File: config.mk
export PLATFORM = ihp-sg13g2
export DESIGN_NAME = i2s_frame_controller
export DESIGN_NICKNAME = d
export VERILOG_FILES = /design/src/rtl/i2s_frame_controller.sv
export SDC_FILE = /design/constraint.sdc
export NUM_CORES = 1
export LEC_CHECK = 0
export BUFFER_PORTS_ARGS = -buffer_cell sg13g2_buf_2
export CAP_MARGIN = 20
export CELL_PAD_IN_SITES_DETAIL_PLACEMENT = 1
export CELL_PAD_IN_SITES_GLOBAL_PLACEMENT = 2
export CORE_MARGIN = 20
export CORE_UTILIZATION = 37
export CTS_BUF_LIST = sg13g2_buf_16
export CTS_CLUSTER_DIAMETER = 50
export DETAILED_ROUTE_END_ITERATION = 8
export PLACE_DENSITY_LB_ADDON = 0.1
export SYNTH_ARGS = -nofsm -noshare
export SYNTH_HDL_FRONTEND = slang
export SYNTH_SLANG_ARGS = --single-unit
File: constraint.sdc
create_clock -name clk -period 1.3 [get_ports clk]
set_input_delay 0.26 -clock clk [delete_from_list [all_inputs] [get_ports clk]]
set_output_delay 0.26 -clock clk [all_outputs]
set_load 0.02 [all_outputs]
File: src/rtl/i2s_frame_controller.sv
`default_nettype none
// ============================================================================
//  Module      : i2s_frame_controller
//  Description : Master-side I2S sequencer. Divides clk into bck/lrck, holds
//                one stereo pair from a valid/ready source and swaps it into
//                datl/datr once per frame, flagging and counting underruns.
//  Revision    : 1.0  initial release
// ============================================================================
module i2s_frame_controller #(
  parameter int CLK_DIV          = 2,
  parameter int WIDTH            = 16,
  parameter int MUTE_ON_UNDERRUN = 1
) (
  input  logic             clk,
  input  logic             reset,
  input  logic             en,
  input  logic             in_valid,
  output logic             in_ready,
  input  logic [WIDTH-1:0] in_left,
  input  logic [WIDTH-1:0] in_right,
  output logic             bck,
  output logic             lrck,
  output logic [WIDTH-1:0] datl,
  output logic [WIDTH-1:0] datr,
  output logic             frame_start,
  output logic             underrun,
  output logic [7:0]       underrun_cnt
);

  localparam int c_DIV_W = (CLK_DIV > 1) ? $clog2(CLK_DIV) : 1;
  localparam int c_BIT_W = $clog2(2 * WIDTH);
  localparam logic [c_DIV_W-1:0] c_DIV_MAX  = c_DIV_W'(CLK_DIV - 1);
  localparam logic [c_BIT_W-1:0] c_BIT_LAST = c_BIT_W'(2 * WIDTH - 1);
  localparam logic [c_BIT_W-1:0] c_HALF     = c_BIT_W'(WIDTH);

  typedef enum logic [0:0] {
    S_IDLE = 1'b0,
    S_RUN  = 1'b1
  } state_t;

  state_t             state_q;
  logic [c_DIV_W-1:0] div_cnt_q;
  logic [c_BIT_W-1:0] bit_cnt_q;
  logic               bck_q;
  logic               lrck_q;
  logic [WIDTH-1:0]   datl_q;
  logic [WIDTH-1:0]   datr_q;
  logic [WIDTH-1:0]   buf_l_q;
  logic [WIDTH-1:0]   buf_r_q;
  logic               buf_empty_q;
  logic               frame_start_q;
  logic               underrun_q;
  logic [7:0]         underrun_cnt_q;

  logic               w_accept;
  logic [c_BIT_W-1:0] w_bit_next;

  // Handshake qualifier and the bit counter value after the next bck fall
  assign w_accept   = in_valid & buf_empty_q;
  assign w_bit_next = (bit_cnt_q == c_BIT_LAST) ? '0 : bit_cnt_q + 1'b1;

  // Clock division, frame sequencing, buffer handshake and load point
  always_ff @(posedge clk) begin
    if (reset) begin
      state_q        <= S_IDLE;
      div_cnt_q      <= '0;
      bit_cnt_q      <= '0;
      bck_q          <= 1'b0;
      lrck_q         <= 1'b0;
      datl_q         <= '0;
      datr_q         <= '0;
      buf_l_q        <= '0;
      buf_r_q        <= '0;
      buf_empty_q    <= 1'b1;
      frame_start_q  <= 1'b0;
      underrun_q     <= 1'b0;
      underrun_cnt_q <= '0;
    end else begin
      frame_start_q <= 1'b0;
      underrun_q    <= 1'b0;

      // An accept while empty is independent of the load point: a pair
      // arriving on the load clk still lands in the buffer for next frame.
      if (w_accept) begin
        buf_l_q     <= in_left;
        buf_r_q     <= in_right;
        buf_empty_q <= 1'b0;
      end

      case (state_q)
        S_IDLE: begin
          bck_q     <= 1'b0;
          lrck_q    <= 1'b0;
          div_cnt_q <= '0;
          bit_cnt_q <= '0;
          if (en) begin
            state_q <= S_RUN;
          end
        end
        S_RUN: begin
          if (!en) begin
            state_q   <= S_IDLE;
            bck_q     <= 1'b0;
            lrck_q    <= 1'b0;
            div_cnt_q <= '0;
            bit_cnt_q <= '0;
          end else if (div_cnt_q == c_DIV_MAX) begin
            div_cnt_q <= '0;
            bck_q     <= ~bck_q;
            if (!bck_q) begin
              // bck rising: the last bit's rise is the frame load point
              if (bit_cnt_q == c_BIT_LAST) begin
                frame_start_q <= 1'b1;
                if (!buf_empty_q) begin
                  datl_q      <= buf_l_q;
                  datr_q      <= buf_r_q;
                  buf_empty_q <= 1'b1;
                end else begin
                  underrun_q <= 1'b1;
                  if (underrun_cnt_q != 8'hFF) begin
                    underrun_cnt_q <= underrun_cnt_q + 8'd1;
                  end
                  if (MUTE_ON_UNDERRUN != 0) begin
                    datl_q <= '0;
                    datr_q <= '0;
                  end
                end
              end
            end else begin
              // bck falling: advance bit position, word select follows
              bit_cnt_q <= w_bit_next;
              lrck_q    <= (w_bit_next >= c_HALF);
            end
          end else begin
            div_cnt_q <= div_cnt_q + 1'b1;
          end
        end
      endcase
    end
  end

  assign in_ready     = buf_empty_q;
  assign bck          = bck_q;
  assign lrck         = lrck_q;
  assign datl         = datl_q;
  assign datr         = datr_q;
  assign frame_start  = frame_start_q;
  assign underrun     = underrun_q;
  assign underrun_cnt = underrun_cnt_q;

endmodule
`default_nettype wire

==> results of run 1 <==
==> stage by stage <==
step / cells / hold WS, ns / utilization / power, mW
after floorplan: 468 / 0.277 / - / 3.72
after global placement: 563 / 0.283 / 0.462 / 3.82
after detailed placement: 563 / 0.287 / 0.462 / 3.82
after CTS: 593 / 0.194 / 0.509 / 6.62
after global routing: 593 / 0.200 / 0.510 / 6.73
final: 593 / 0.212 / 0.510 / 6.56
==> logic make-up after synthesis <==
kind of cell              Yosys count  synth area share
other                               1           0.00106
and+or+nand+nor                   186             0.238
DFF                                83             0.594
muxes                               6            0.0159
AOI/OAI and AO/OA                  72            0.0968
xor gates and xnor gates            4           0.00849
buffers and inverters              34            0.0453
==> timing repair <==
action                                  CTS  global route
setup buffers                             0             0
endpoints found under the setup margin    0            15
gates resized for setup                   0             6
==> metal layers <==
layer   track usage  wire length, um  vias up
Metal4            0               22        0
Metal3       0.0968             5820       10
Metal2        0.168             8160     1306
Metal1            -                -     1685
Metal5            0                0        -
==> critical path: stages (launching register included) <==
cell      delay (ns)
dfrbpq_1        0.20
and4_2          0.22
and4_2          0.21
buf_4           0.13
buf_1           0.10
nand3b_1        0.10
a21oi_1         0.10
==> registers in the layout (all words and copies together) (netlist names), 5 cells and up <==
name / count
bit_cnt_q: 5
datr: 16
underrun_cnt: 8
buf_l_q: 16
datl: 16
buf_r_q: 16
==> power breakdown <==
part	internal [mW]	switching (mW)
clock network	1.91	0.848
logic	0.101	0.136
registers	3.53	0.0221
==> cell usage in the layout, fill, tap and decap left out, drive strengths merged, types with 6 or more instances in the layout <==
master    n
nand2   102
nand3b   32
a21oi    68
and2      6
nor2b     7
inv      18
dfrbpq   83
mux2      6
nor2     16
buf     141
tiehi    83
==> worst max path at each step <==
stage                       from              end
floorplan               in_ready  underrun_cnt[2]
global placement              en          datr[1]
detailed placement            en         datl[10]
CTS                     in_ready         in_ready
global route        bit_cnt_q[3]         datl[10]
finish              bit_cnt_q[3]         datl[10]
==> cell type report <==
type | instances | share of cell area
clock buffer | 17 | 0.0844
clock inverter | 13 | 0.00775
inverter | 5 | 0.00298
tie | 83 | 0.0660
timing repair buffer | 124 | 0.123
multi-input combinational | 268 | 0.270
sequential | 83 | 0.446
==> impl_metrics.py, run 1 <==
metrics = {
    "detailed_routing": {
        "initialDrtViolationCount": 76,
        "drc": 0,
        "wl_per_cell_um": 23.6,
        "via_per_inst": 5.06,
        "routed_wl_um": 14000,
        "dr.pass1.iters": 4,
        "vias": 3001,
        "antenna_left": 0,
    },
    "placed_design": {
        "dp_hpwl_um": 11000,
        "place_congestion": 0.499,
        "dpl_cell_area_mm2": 0.00828,
        "io_buffer_count": 80,
        "pre_cts_ws_ns": 0.0207,
    },
    "clock_network": {
        "cts_buffer_depth": 2,
        "ctsHoldBuffers": 0,
        "cts.sinks": 83,
        "cts_max_level": 4,
        "root_buffer": "buf_16",
        "cts_tree": "built",
        "worstSkewPairLatency_ns": 0.22,
        "cts_buffers": 17,
        "clkSlewWorstSetupHoldPaths_ns": 0.02,
    },
    "floorplanning": {
        "start_util": 0.382,
        "placementRows": 35,
        "nWellTaps": 0,
        "dieWidth_um": 176,
        "die_height_um": 176,
        "io_pins": 81,
        "dieArea_mm2": 0.0310,
        "fp.coreArea_mm2": 0.0179,
    },
    "min_path": {
        "min_path_type": "in -> reg",
        "whs_path_depth": 2,
        "hold_end": "state_q",
        "hp-start": "en",
    },
    "timing": {
        "fin_skew_ns": 0.00864,
        "min_period_ns": 1.19,
        "drv_fanout": 1,
        "setup-tns-final_ns": 0,
        "setup_ws_ns": 0.114,
        "max_freq_mhz": 843,
        "finalCritPeriodShare": 0.913,
        "slew_violations": 0,
        "rsz0062_at_grt": "false",
        "timing_hold_violations_final": 0,
        "setup_viol_count_final": 0,
        "slew-limit-headroom": 0.920,
        "tightest_slew_ns": 0.200,
    },
    "final_layout": {
        "multiInputGateArea_mm2": 0.00246,
        "regArea_mm2": 0.00407,
        "drive_gt1_frac": 0.197,
        "stdcell_area_mm2": 0.00913,
        "num-fill-cells": 1226,
        "area_growth_pct": 33.5,
        "nNetsFinal": 618,
        "n_antenna_cell": 0,
    },
    "worst_setup_path": {
        "r2r_start": "bit_cnt_q[3]",
        "r2r_cells": 6,
        "critPathRequiredTime_ns": 1.38,
        "critPathCaptureType": "register",
        "startpoint_type": "register",
        "worstPathArrival_ns": 1.27,
        "path_max_fanout": 8,
        "crit_type": "reg -> reg",
        "regToRegSetupSlack_ns": 0.11,
        "rr_endpoint": "datl[10]",
    },
    "run_status": {
        "violations": "max-fanout violations",
        "status": "finished with violations",
    },
    "global_route": {
        "track_usage": 0.0641,
        "antenna_found_initial": 0,
        "grt_pass1_wl_um": 22700,
        "grt_pass1_vias": 3439,
        "grt_max_degree": 17,
        "overflow": 0,
    },
    "synth": {
        "synth_top_area_cell": "dfrbpq_1",
        "synth_top_cell_area_share": 0.594,
        "synth_seq_cells": 83,
        "synth-main-ff-cell": "dfrbpq_1",
        "ys_types": 26,
        "synth.area.top_cells": "dfrbpq_1 (59%), nand2_1 (11%), a21oi_1 (9.0%), nand3b_1 (5.9%), buf_1 (2.2%)",
        "synth_area_per_cell_um2": 17.7,
        "yosysWarnings": 1,
        "synth.most_common_cell": "nand2_1",
        "syn_area_mm2": 0.00684,
        "synthCells": 386,
        "yosysSeqAreaShare": 0.594,
        "synth_common_cells": "nand2_1 (101), dfrbpq_1 (83), a21oi_1 (68)",
    },
    "power_and_ir_drop": {
        "powerDensity_mw_per_mm2": 718,
        "ir_drop_mv": 9.31,
        "p_leak_nw": 544,
    },
    "job": {
        "maxCapViolations": 0,
    },
}
Note: power is estimated with default switching activity, not from simulation.
==> run 2: changes to the inputs <==
Settings changed: CORE_UTILIZATION 37 to 33.
Clock period 1.3 ns to 1 ns, I/O delays scaled along.
==> run 2 against run 1 <==
The flow finishes with violations (max-fanout violations, negative setup slack). Combinational power rose by 57%. Core utilization fell by 0.32 points. Count of clock-buffer cells in the layout did not move. Critical endpoint is now datl[12]. Largest cell class unchanged.
==> impl_metrics.py, run 2 (synthesis gave the netlist of run 1 again) <==
metrics = {
    "worst_setup_path": {
        "critPathRequiredTime_ns": 1.09,
        "cp_cell_sequence": "and4_1 -> buf_2 -> nand4_1 -> buf_2 -> buf_8 -> buf_16 -> nand2_2 -> a21oi_2",
        "crit_type": "reg -> reg",
        "critPathCaptureType": "register",
        "cp_slowest_cell": "dfrbpq_1",
        "startpoint_type": "register",
        "critical_path_buf_inv_count": 4,
        "r2r_cells": 8,
        "crit_family": "buffers and inverters",
        "worstPathArrival_ns": 1.19,
        "cp_num_cells": 8,
        "regToRegSetupSlack_ns": -0.10,
        "slowest_delay_ns": 0.18,
        "crit_end": "datl[12]",
        "crit_top_cell": "buf_2",
        "r2r_start": "bit_cnt_q[3]",
        "crit_start": "bit_cnt_q[3]",
        "path_max_fanout": 5,
        "rr_endpoint": "datl[12]",
    },
    "power_and_ir_drop": {
        "ir_drop_mv": 10.8,
        "power.total_mw": 8.60,
        "powerDensity_mw_per_mm2": 846,
        "p_leak_nw": 634,
    },
    "global_route": {
        "antenna_found_initial": 0,
        "overflow": 0,
        "track_usage": 0.0623,
        "grt_pass1_wl_um": 23600,
        "grt_pass1_vias": 3594,
        "grt_max_degree": 17,
    },
    "clock_network": {
        "cts_buffers": 17,
        "cts_tree": "built",
        "worstSkewPairLatency_ns": 0.21,
        "root_buffer": "buf_16",
        "clkSlewWorstSetupHoldPaths_ns": 0.02,
        "ctsHoldBuffers": 0,
        "cts.sinks": 83,
        "cts_buffer_depth": 2,
        "cts_max_level": 4,
    },
    "timing": {
        "finalCritPeriodShare": 1.10,
        "fin_skew_ns": 0.00595,
        "setup_ws_ns": -0.104,
        "slew-limit-headroom": 0.914,
        "rsz0062_at_grt": "true",
        "min_period_ns": 1.10,
        "setup_viol_count_final": 42,
        "slew_violations": 0,
        "timing_hold_violations_final": 0,
        "drv_fanout": 1,
        "setup-tns-final_ns": -3.38,
        "max_freq_mhz": 906,
        "tightest_slew_ns": 0.217,
    },
    "detailed_routing": {
        "wl_per_cell_um": 24.1,
        "via_per_inst": 4.99,
        "antenna_left": 0,
        "routed_wl_um": 15100,
        "vias": 3128,
        "initialDrtViolationCount": 84,
        "drc": 0,
        "dr.pass1.iters": 4,
    },
    "floorplanning": {
        "placementRows": 37,
        "io_pins": 81,
        "start_util": 0.341,
        "die_height_um": 184,
        "dieWidth_um": 184,
        "fp.coreArea_mm2": 0.0201,
        "nWellTaps": 0,
        "dieArea_mm2": 0.0339,
    },
    "placed_design": {
        "place_congestion": 0.498,
        "dp_hpwl_um": 11600,
        "dpl_cell_area_mm2": 0.00861,
        "io_buffer_count": 80,
    },
    "run_status": {
        "violations": "max-fanout violations, negative setup slack",
        "status": "finished with violations",
    },
    "final_layout": {
        "drive_gt1_frac": 0.327,
        "nNetsFinal": 652,
        "final_common_cell": "buf_2",
        "layout_common_cells": "buf_2 (89), tiehi (83), dfrbpq_1 (81)",
        "area_growth_pct": 48.7,
        "stdcell_area_mm2": 0.0102,
        "n_antenna_cell": 0,
    },
    "min_path": {
        "min_path_type": "in -> reg",
    },
    "job": {
        "maxCapViolations": 0,
    },
}
run 2: changes by cell type in the layout (fill, tap and decap cells not counted), sizes merged:
cell and delta:
buf +34
run 2: worst min-delay path by stage:
stage	startpoint	endpoint	slack [ns]	cells past startpoint
2_1_floorplan	buf_l_q[0]	buf_l_q[0]	0.28	2
3_3_place_gp	datr[13]	datr[13]	0.28	2
3_5_place_dp	datl[0]	datl[0]	0.28	2
4_1_cts	in_left[12]	buf_l_q[12]	0.13	3
5_1_grt	en	state_q	0.14	2
6_report	en	state_q	0.15	2
run 2: metrics by stage:
step                      hold WS (ns)  std cells  setup slack [ns]  utilization
after floorplan                  0.278        468           0.00593            -
after global routing             0.141        627            -0.162        0.507
final                            0.151        627            -0.104        0.507
after CTS                        0.134        625            -0.101        0.497
after detailed placement         0.284        587            -0.165        0.429
after global placement           0.283        587            -0.148        0.429
run 2: timing repair:
item                       CTS  global route
pin swaps                   28            23
gates resized for setup     65            33
setup buffers                8             2
setup endpoints to repair   43            46
run 2: area by class of cell:
cell class              count  area, um^2
fillers                  1350        9900
flip-flops and latches     83        4070
multi-input cells         268        2790
repair buffers            158        1840
clock buffers              17         771
tie cells                  83         602
clock inverters            13        70.8
inverters                   5        27.2
run 2: report_power, final:
part           total (mW)  internal, mW  switching (mW)
combinational       0.373         0.176           0.197
clock                3.61          2.49            1.12
sequential           4.62          4.59          0.0271
total                8.60          7.26            1.34
run 2: per-layer routing:
layer | vias to the layer above | track usage | wire length (um)
Metal1 | 1757 | - | -
Metal4 | 0 | 0.000268 | 39
Metal2 | 1360 | 0.162 | 8820
Metal3 | 11 | 0.0944 | 6250
Metal5 | - | 0 | 0
